## src/rtl/adder_arbiter.sv

```systemverilog
// Round-robin arbiter sharing the execute-stage adder between the ALU
// issue path and the load/store address generator, with a registered result slot.
module adder_arbiter #(
  parameter int WIDTH = 32
) (
  input  logic             i_clk,
  input  logic             i_rst,
  input  logic             i_req0_valid,
  output logic             o_req0_ready,
  input  logic [WIDTH-1:0] i_req0_a,
  input  logic [WIDTH-1:0] i_req0_b,
  input  logic [6:0]       i_req0_funct_seven,
  input  logic             i_req1_valid,
  output logic             o_req1_ready,
  input  logic [WIDTH-1:0] i_req1_a,
  input  logic [WIDTH-1:0] i_req1_b,
  input  logic [6:0]       i_req1_funct_seven,
  output logic [WIDTH-1:0] o_add_a,
  output logic [WIDTH-1:0] o_add_b,
  output logic [6:0]       o_add_funct_seven,
  input  logic [WIDTH-1:0] i_add_y,
  input  logic             i_add_c,
  input  logic             i_add_v,
  input  logic             i_add_n,
  input  logic             i_add_z,
  output logic             o_res_valid,
  input  logic             i_res_ready,
  output logic             o_res_id,
  output logic [WIDTH-1:0] o_res_y,
  output logic             o_res_c,
  output logic             o_res_v,
  output logic             o_res_n,
  output logic             o_res_z
);

  typedef enum logic {
    S_EMPTY = 1'b0,
    S_FULL  = 1'b1
  } state_t;

  state_t           r_state;
  state_t           w_state_nxt;
  logic             r_prio;
  logic             r_res_id;
  logic [WIDTH-1:0] r_res_y;
  logic             r_res_c;
  logic             r_res_v;
  logic             r_res_n;
  logic             r_res_z;
  logic             w_free;
  logic             w_gnt0;
  logic             w_gnt1;
  logic             w_gnt;

  always_comb begin
    w_free            = (r_state == S_EMPTY) || i_res_ready;
    w_gnt0            = 1'b0;
    w_gnt1            = 1'b0;
    o_add_a           = '0;
    o_add_b           = '0;
    o_add_funct_seven = '0;
    w_state_nxt       = r_state;
    if (!i_rst && w_free) begin
      // r_prio==1 prefers requester 1 when both are valid
      if (i_req0_valid && (!i_req1_valid || !r_prio))
        w_gnt0 = 1'b1;
      else if (i_req1_valid)
        w_gnt1 = 1'b1;
    end
    w_gnt = w_gnt0 || w_gnt1;
    unique case (1'b1)
      w_gnt0: begin
        o_add_a           = i_req0_a;
        o_add_b           = i_req0_b;
        o_add_funct_seven = i_req0_funct_seven;
      end
      w_gnt1: begin
        o_add_a           = i_req1_a;
        o_add_b           = i_req1_b;
        o_add_funct_seven = i_req1_funct_seven;
      end
      default: ;
    endcase
    if (w_gnt)
      w_state_nxt = S_FULL;
    else if (i_res_ready)
      w_state_nxt = S_EMPTY;
  end

  always_ff @(posedge i_clk) begin
    if (i_rst) begin
      r_state  <= S_EMPTY;
      r_prio   <= 1'b0;
      r_res_id <= 1'b0;
      r_res_y  <= '0;
      r_res_c  <= 1'b0;
      r_res_v  <= 1'b0;
      r_res_n  <= 1'b0;
      r_res_z  <= 1'b0;
    end else begin
      r_state <= w_state_nxt;
      if (w_gnt) begin
        r_res_id <= w_gnt1;
        r_res_y  <= i_add_y;
        r_res_c  <= i_add_c;
        r_res_v  <= i_add_v;
        r_res_n  <= i_add_n;
        r_res_z  <= i_add_z;
        r_prio   <= w_gnt0;
      end
    end
  end

  assign o_req0_ready = w_gnt0;
  assign o_req1_ready = w_gnt1;
  assign o_res_valid  = (r_state == S_FULL);
  assign o_res_id     = r_res_id;
  assign o_res_y      = r_res_y;
  assign o_res_c      = r_res_c;
  assign o_res_v      = r_res_v;
  assign o_res_n      = r_res_n;
  assign o_res_z      = r_res_z;

endmodule

```

## config.mk

```make
export PLATFORM = asap7
export DESIGN_NAME = adder_arbiter
export DESIGN_NICKNAME = d
export VERILOG_FILES = /design/src/rtl/adder_arbiter.sv
export SDC_FILE = /design/constraint.sdc
export NUM_CORES = 1
export LEC_CHECK = 0
export BUFFER_PORTS_ARGS = -buffer_cell BUFx4_ASAP7_75t_R
export CORE_MARGIN = 1
export CORE_UTILIZATION = 35
export CORNER = WC
export CTS_CLUSTER_DIAMETER = 30
export CTS_CLUSTER_SIZE = 16
export DETAILED_ROUTE_END_ITERATION = 10
export PLACE_DENSITY = 0.74
export SLEW_MARGIN = 20
export SYNTH_ARGS = -nofsm -noshare
export SYNTH_HDL_FRONTEND = slang
export SYNTH_SLANG_ARGS = --single-unit
```

## constraint.sdc

```tcl
# times in ps, capacitances in fF
create_clock -name i_clk -period 560 [get_ports i_clk]
set_clock_uncertainty 20 [all_clocks]
set_input_delay 0 -clock i_clk [delete_from_list [all_inputs] [get_ports i_clk]]
set_output_delay 0 -clock i_clk [all_outputs]
set_load 3 [all_outputs]
```

Word-level counts from Yosys, hierarchy flattened
Cells that the tools add are included.
Storage, ports and cells
  flip-flop bits (word level): 39
  word-level logic and storage cells: 28
  output and inout bits: 111
  input bits: 183
Cells by class
  reduce and logical (&&, ||, !) cells: 9
  multiplexer cells: 10
  bitwise operators: 1
Operators by type and width (number)
  $pmux W32 S2: 2
  $pmux W7 S2: 1
  $mux W1: 7
  $logic_not A1 Y1: 3
  $logic_or A1 B1 Y1: 3
  $logic_and A1 B1 Y1: 2
  $reduce_bool A2 Y1: 1
  $not A1 Y1: 1

Depth between registers and ports, before layout
Gate-level depths: netlist of the first run.
  depth after elaboration: 7
  mapped depth: 7
  depth with buffers taken out: 4

Worst setup path before layout of the first run
Ideal clock, no wire load.
  kind: register -> register
  start point: reg r_state, in the netlist o_res_valid
  end point: reg r_res_y[21], in the netlist o_res_y[21]
  buffers on the path: 2
  stages on the path, launching flop included: 7
  data required time: 510.0 ps
  arrival: 308.9 ps
  period minus slack after synthesis: 358.9 ps
  slack: 201.1 ps
  library setup time: 30.0 ps
  cell sequence: DFFHQNx1 > OR2x6 > OA211x2 > BUFx6f > BUFx6f > OR3x1 > OAI21x1
Between the ends
  longest elaborated chain between the ends: 5
  elaborated cells between the ends (all ways): 6
  classes of those cells: 2 x mux; 1 x bitwise; 3 x reduce/logical
RTL lines
  start, declared: line 41  | state_t r_state;
  start signal, assigned: line 101  | r_state <= w_state_nxt;
  $not A1 Y1 *: line 56  | w_free = (r_state == S_EMPTY) || i_res_ready;
  $logic_or A1 B1 Y1 *: line 56
  $logic_and A1 B1 Y1 *: line 63  | if (!i_rst && w_free) begin
  $mux W1: line 63
  $logic_or A1 B1 Y1 *: line 70  | w_gnt = w_gnt0 || w_gnt1;
  end signal, assigned: line 104  | r_res_y <= i_add_y;
  end, declared: line 45  | logic [WIDTH-1:0] r_res_y;
Every way passes the cells marked *; elsewhere a longest branch is shown, timed or not.
A chain may end at the register's enable or synchronous reset.

Worst setup path in the final report of the first run
  start point: reg r_state, in the netlist o_res_valid
  end point: out o_add_b[2]
Between the ends
  longest elaborated chain between the ends: 5
  elaborated cells between the ends (all ways): 6
  classes of those cells: 3 x mux; 1 x bitwise; 2 x reduce/logical
RTL lines
  $not A1 Y1 *: line 56
  $logic_or A1 B1 Y1 *: line 56
  $logic_and A1 B1 Y1 *: line 63
  $mux W1: line 63
  $pmux W32 S2 *: line 71  | unique case (1'b1)
  end, declared: line 19  | output logic [WIDTH-1:0] o_add_b,
Marked as above.

==> reports/metrics.cfg, run 1 <==
[power]
finalPower_mw = 0.235
leakage_nw = 1150
peakVddDrop_mv = 1.43
power_density_nw_per_um2 = 3070

[place]
placed_cell_area_um2 = 64.5
pre_cts_ws_ps = 94.2
placed_cells = 649
io_buffer_count = 293
gp_congestion = 0.548
dp_hpwl_um = 1250

[yosys]
synth.distinct_cells = 19
ys_warn_count = 1
post_synth.cell_area_avg_um2 = 0.112
synthCells = 378
netlist_area_um2 = 42.4
ys_seq_elements = 39
synth-seq-area-share_pct = 26.8
syn_nets = 561

[run]
cap_violations = 0

[drt]
route.detailed.drc = 0
avgViaCountPerCell = 6.14
drt-m2-wl_um = 500
vias = 4963
wl_um = 1710
wl_m3_um = 799
drt_iter0_drc = 103
postRouteAntennaNets = 0
dr_wl_m4_um = 290
wl_per_cell_um = 2.12
drt_first_pass_iters = 4

[clock_network]
insertion_delay_ps = 78
root_buffer = BUFx4
clk_pin_slew_ps = 33
cts_max_path_buffers = 2
cts_buffers = 5
post-cts-setup-buffer-count = 0
cts_tree = done
cts_sinks = 39
cts_max_level = 2

[grt]
grt_usage_pct = 11.4
grt_pass1_wl_um = 2460
grt_max_degree = 54
grt_pass1_vias = 4902
overflow = 0

[layout]
diodes = 0
synthToLayoutAreaGrowth_pct = 80.4
drive_above_1_share_pct = 63.9
final_nets = 911
final_common_cell = BUFx4
design_area_um2 = 76.5
fin_util_pct = 64.7
layout_common_cells = 298 x BUFx4, 154 x BUFx2, 76 x INVx1
stdcell_count = 808

[floorplan]
die_h_um = 13.0
die_w_um = 13.0
die_area_um2 = 169
fp.coreArea_um2 = 118
rows = 40
initial_core_util_pct = 35.8
pin_count = 294

[timing]
relSlewSlack_pct = 29.9
max_freq_mhz = 1880
hold_ws_ps = 9.15
fin_crit_sh_pct = 95.1
slew_violations = 0
fin_tns_setup_ps = 0
period_needed_ps = 533
hold_viol_final = 0
finalSetupViolations = 0
setup_ws_ps = 27.3
worst_pin_slew_ps = 224
rsz0062_at_grt = false

[setup_path]
worstPathRequired_ps = 540
worstSetupEndpointType = output port
arrival_ps = 513
crit_fanout = 33
crit_type = flop to output port
worstSetupStartpointType = flop

[outcome]
status = finished, final reports clean

[worst_hold_path]
hold_class = input pin to flop

-- registers in the layout (all words and copies together), names as in the netlist --
name,cells
o_res_z,1
o_res_valid,1
o_res_y,32
r_prio,1
o_res_id,1
o_res_c,1
o_res_v,1
o_res_n,1
-- cell families (layout without fill, tap and decap cells) --
family / Yosys count / after routing / synth area share, %
compound gates: 113 / 113 / 31.1
buf+inv: 184 / 534 / 33.1
flops: 39 / 39 / 26.8
simple gates: 42 / 42 / 9.03
-- layout make-up --
type	count	area, um2
tap	80	2.33
multi-input combinational	155	17.1
inverter	77	3.40
timing repair buffer	450	41.5
sequential	39	11.4
fill	564	41.8
clock buffer	7	0.831
-- synth_stat cells --
cell type | count | share of area, %
BUFx2 | 24 | 4.1
BUFx12f | 8 | 4.9
OAI21x1 | 38 | 10
OA21x2 | 1 | 0.24
INVx3 | 1 | 0.17
OA211x2 | 1 | 0.27
NAND2x1 | 2 | 0.41
AO33x2 | 1 | 0.34
AO32x1 | 71 | 20
DFFHQNx1 | 39 | 27
AND2x4 | 1 | 0.34
INVx1 | 76 | 7.8
AND3x2 | 1 | 0.24
OR3x1 | 36 | 7.4
OR2x2 | 1 | 0.21
OR2x6 | 1 | 0.41
BUFx6f | 4 | 1.4
AOI21x1 | 1 | 0.27
BUFx3 | 71 | 15
-- critical path, cell delays in order, from the launching register on --
cell and delay (ps):
DFFHQNx1 89, OR2x6 48, AND2x4 45, AND3x4 69
BUFx5 65, AO32x1 59, BUFx4 47
-- metal layers --
layer	track usage (%)	part of all wire, %
M7	0	0
M6	0	0
M5	4.20	7.0
M4	7.01	17
M3	23.8	47
M2	20.6	29
-- repair_timing --
action	in CTS	in global routing
hold buffers	132	20
hold endpoints to repair	38	6
resized for setup	0	1
endpoints found under the setup margin	0	51
-- final timing paths --
kind	startpoint	to	slack, ps	depth (start not counted)
setup / recovery	o_res_valid	o_add_b[2]	27	6
hold / removal	i_req1_valid	r_prio	9	4
setup reg to reg	o_res_valid	o_res_y[20]	133	5
hold reg to reg	o_res_y[25]	o_res_y[25]	77	2
-- power by group --
group | internal, mW | total [mW] | leakage, nW | switching [mW]
logic | 0.0690 | 0.118 | 1030 | 0.0478
clock network | 0.0210 | 0.0414 | 14.4 | 0.0204
registers | 0.0722 | 0.0757 | 111 | 0.00337
total | 0.162 | 0.235 | 1150 | 0.0715
Note: power is estimated with default switching activity, not from simulation.
==> inputs of run 2 (changes only) <==
--- a/constraint.sdc
+++ b/constraint.sdc
@@ -3,4 +3,4 @@
 set_clock_uncertainty 20 [all_clocks]
 set_input_delay 0 -clock i_clk [delete_from_list [all_inputs] [get_ports i_clk]]
 set_output_delay 0 -clock i_clk [all_outputs]
-set_load 3 [all_outputs]
+set_load 2 [all_outputs]
==> run 2 against run 1 <==
Sequential power barely moved; die area did not move; wire length rose by 2.1%; via count rose by 3.4%; critical path depth did not move; fmax fell by 1.7%; register-to-register slack got worse by 9 ps; critical path type unchanged.
==> reports/metrics.cfg, run 2 (same netlist as run 1, synthesis figures left out) <==
[setup_path]
crit_fanout = 53
worstSetupStartpointType = flop
worstRegToRegCells = 5
crit_type = flop to output port
arrival_ps = 522
worstSetupEndpointType = output port
worstPathRequired_ps = 540
r2r-end = o_res_y[19]
rrSetupSlack_ps = 124
timing.rr.start = o_res_valid

[clock_network]
root_buffer = BUFx4
insertion_delay_ps = 81
cts_max_path_buffers = 2
cts_sinks = 39
clk_pin_slew_ps = 35
cts_buffers = 5
cts_max_level = 2
cts_tree = done

[power]
seqPwrFrac_pct = 33.0
peakVddDrop_mv = 1.53
switching_share_pct = 29.0
power_density_nw_per_um2 = 3010
power.switching_mw = 0.0666
comb_power_share_pct = 48.6
finalPower_mw = 0.230
cell_internal_pwr_mw = 0.162
leakage_nw = 1150
pwr-share-clk_pct = 18.4

[drt]
vias = 5131
avgViaCountPerCell = 6.36
wl_um = 1750
wl_per_cell_um = 2.16
postRouteAntennaNets = 0
route.detailed.drc = 0
drt_iter0_drc = 89
drt_first_pass_iters = 4

[place]
placed_cells = 648
dp_hpwl_um = 1240
gp_congestion = 0.548
io_buffer_count = 293
placed_cell_area_um2 = 64.4

[grt]
grt_usage_pct = 11.6
globalRoutem3Util_pct = 23.8
overflow = 0
grt_util_m2_pct = 21.2
grt_pass1_vias = 4945
grt_max_degree = 54
m4_usage_pct = 6.77
busiest_layer = M3
grt_pass1_wl_um = 2480

[layout]
final_common_cell = BUFx4
synthToLayoutAreaGrowth_pct = 80.0
n_fill_cell = 523
largest_register_ffs = 32
diodes = 0
layout_common_cells = 298 x BUFx4, 154 x BUFx2, 76 x INVx1
stdcell_count = 807
design_area_um2 = 76.4
drive_above_1_share_pct = 63.8
final_nets = 909

[worst_hold_path]
worstHoldStart = i_req1_valid
hold_class = input pin to flop
hold_depth = 4
whs_endpoint = r_prio

[timing]
finalSetupViolations = 0
relSlewSlack_pct = 30.7
hold_ws_ps = 3.67
fin_crit_sh_pct = 96.8
max_freq_mhz = 1840
period_needed_ps = 542
slew_violations = 0
worst_pin_slew_ps = 222
rsz0062_at_grt = false
fin_tns_setup_ps = 0
hold_viol_final = 0

[floorplan]
pin_count = 294
initial_core_util_pct = 35.8
rows = 40
die_w_um = 13.0
die_area_um2 = 169
die_h_um = 13.0
fp.coreArea_um2 = 118

[outcome]
status = finished, final reports clean

[run]
cap_violations = 0

==> run 2: cell types whose count changed in the layout (fill, tap and decap cells not counted), sizes merged <==
cell	delta
BUF	-1
==> run 2: through the flow <==
step                      utilization, %  setup slack [ps]
final                               64.5              18.0
after global routing                64.5              8.24
after CTS                           63.3              2.39
after detailed placement            54.4              98.5
after global placement              54.4               109
after floorplan                        -               201
==> run 2: area by class of cell <==
class / count / area (um2) / area share [%]
multi-input cells: 155 / 17.1 / 22.4
inverters: 77 / 3.40 / 4.45
flip-flops and latches: 39 / 11.4 / 14.9
repair buffers: 448 / 41.3 / 54.1
clock buffers: 8 / 0.860 / 1.13
well taps: 80 / 2.33 / 3.05
==> run 2: layer usage <==
layer,wire length [um],vias up
M7,0,-
M6,0,0
M5,142,0
M4,292,158
M3,813,505
M2,498,2527
M1,-,1941
==> run 2: what timing repair did <==
action                     CTS  global route
setup endpoints to repair    0            53
hold endpoints to repair    38             6
hold buffers               132            19
setup buffers                0             0
gates resized for setup      0             1
==> run 2: worst max-delay path by stage <==
stage / start / end / slack [ps]
6_report: o_res_valid / o_add_funct_seven[5] / 18
5_1_grt: o_res_valid / o_add_funct_seven[5] / 8
4_1_cts: o_res_valid / o_add_funct_seven[5] / 2
3_5_place_dp: o_res_valid / o_add_funct_seven[5] / 99
3_3_place_gp: o_res_valid / o_add_funct_seven[5] / 109
2_1_floorplan: o_res_valid / o_res_y[21] / 201
==> run 2: critical path: stages, from the launching register on <==
cell and delay [ps]:
DFFHQNx1 91, OR2x6 49, AND2x4 45, AND3x4 67, BUFx6f 52, AO32x1 67, BUFx4 47
==> run 2: power by group through the flow <==
stage | combinational, mW | sequential [mW] | clock, mW
detailed placement | 0.0946 | 0.0779 | 0
finish | 0.112 | 0.0759 | 0.0423
global route | 0.116 | 0.0762 | 0.0443
floorplan | 0.0568 | 0.0775 | 0
CTS | 0.109 | 0.0757 | 0.0424
global placement | 0.0940 | 0.0778 | 0
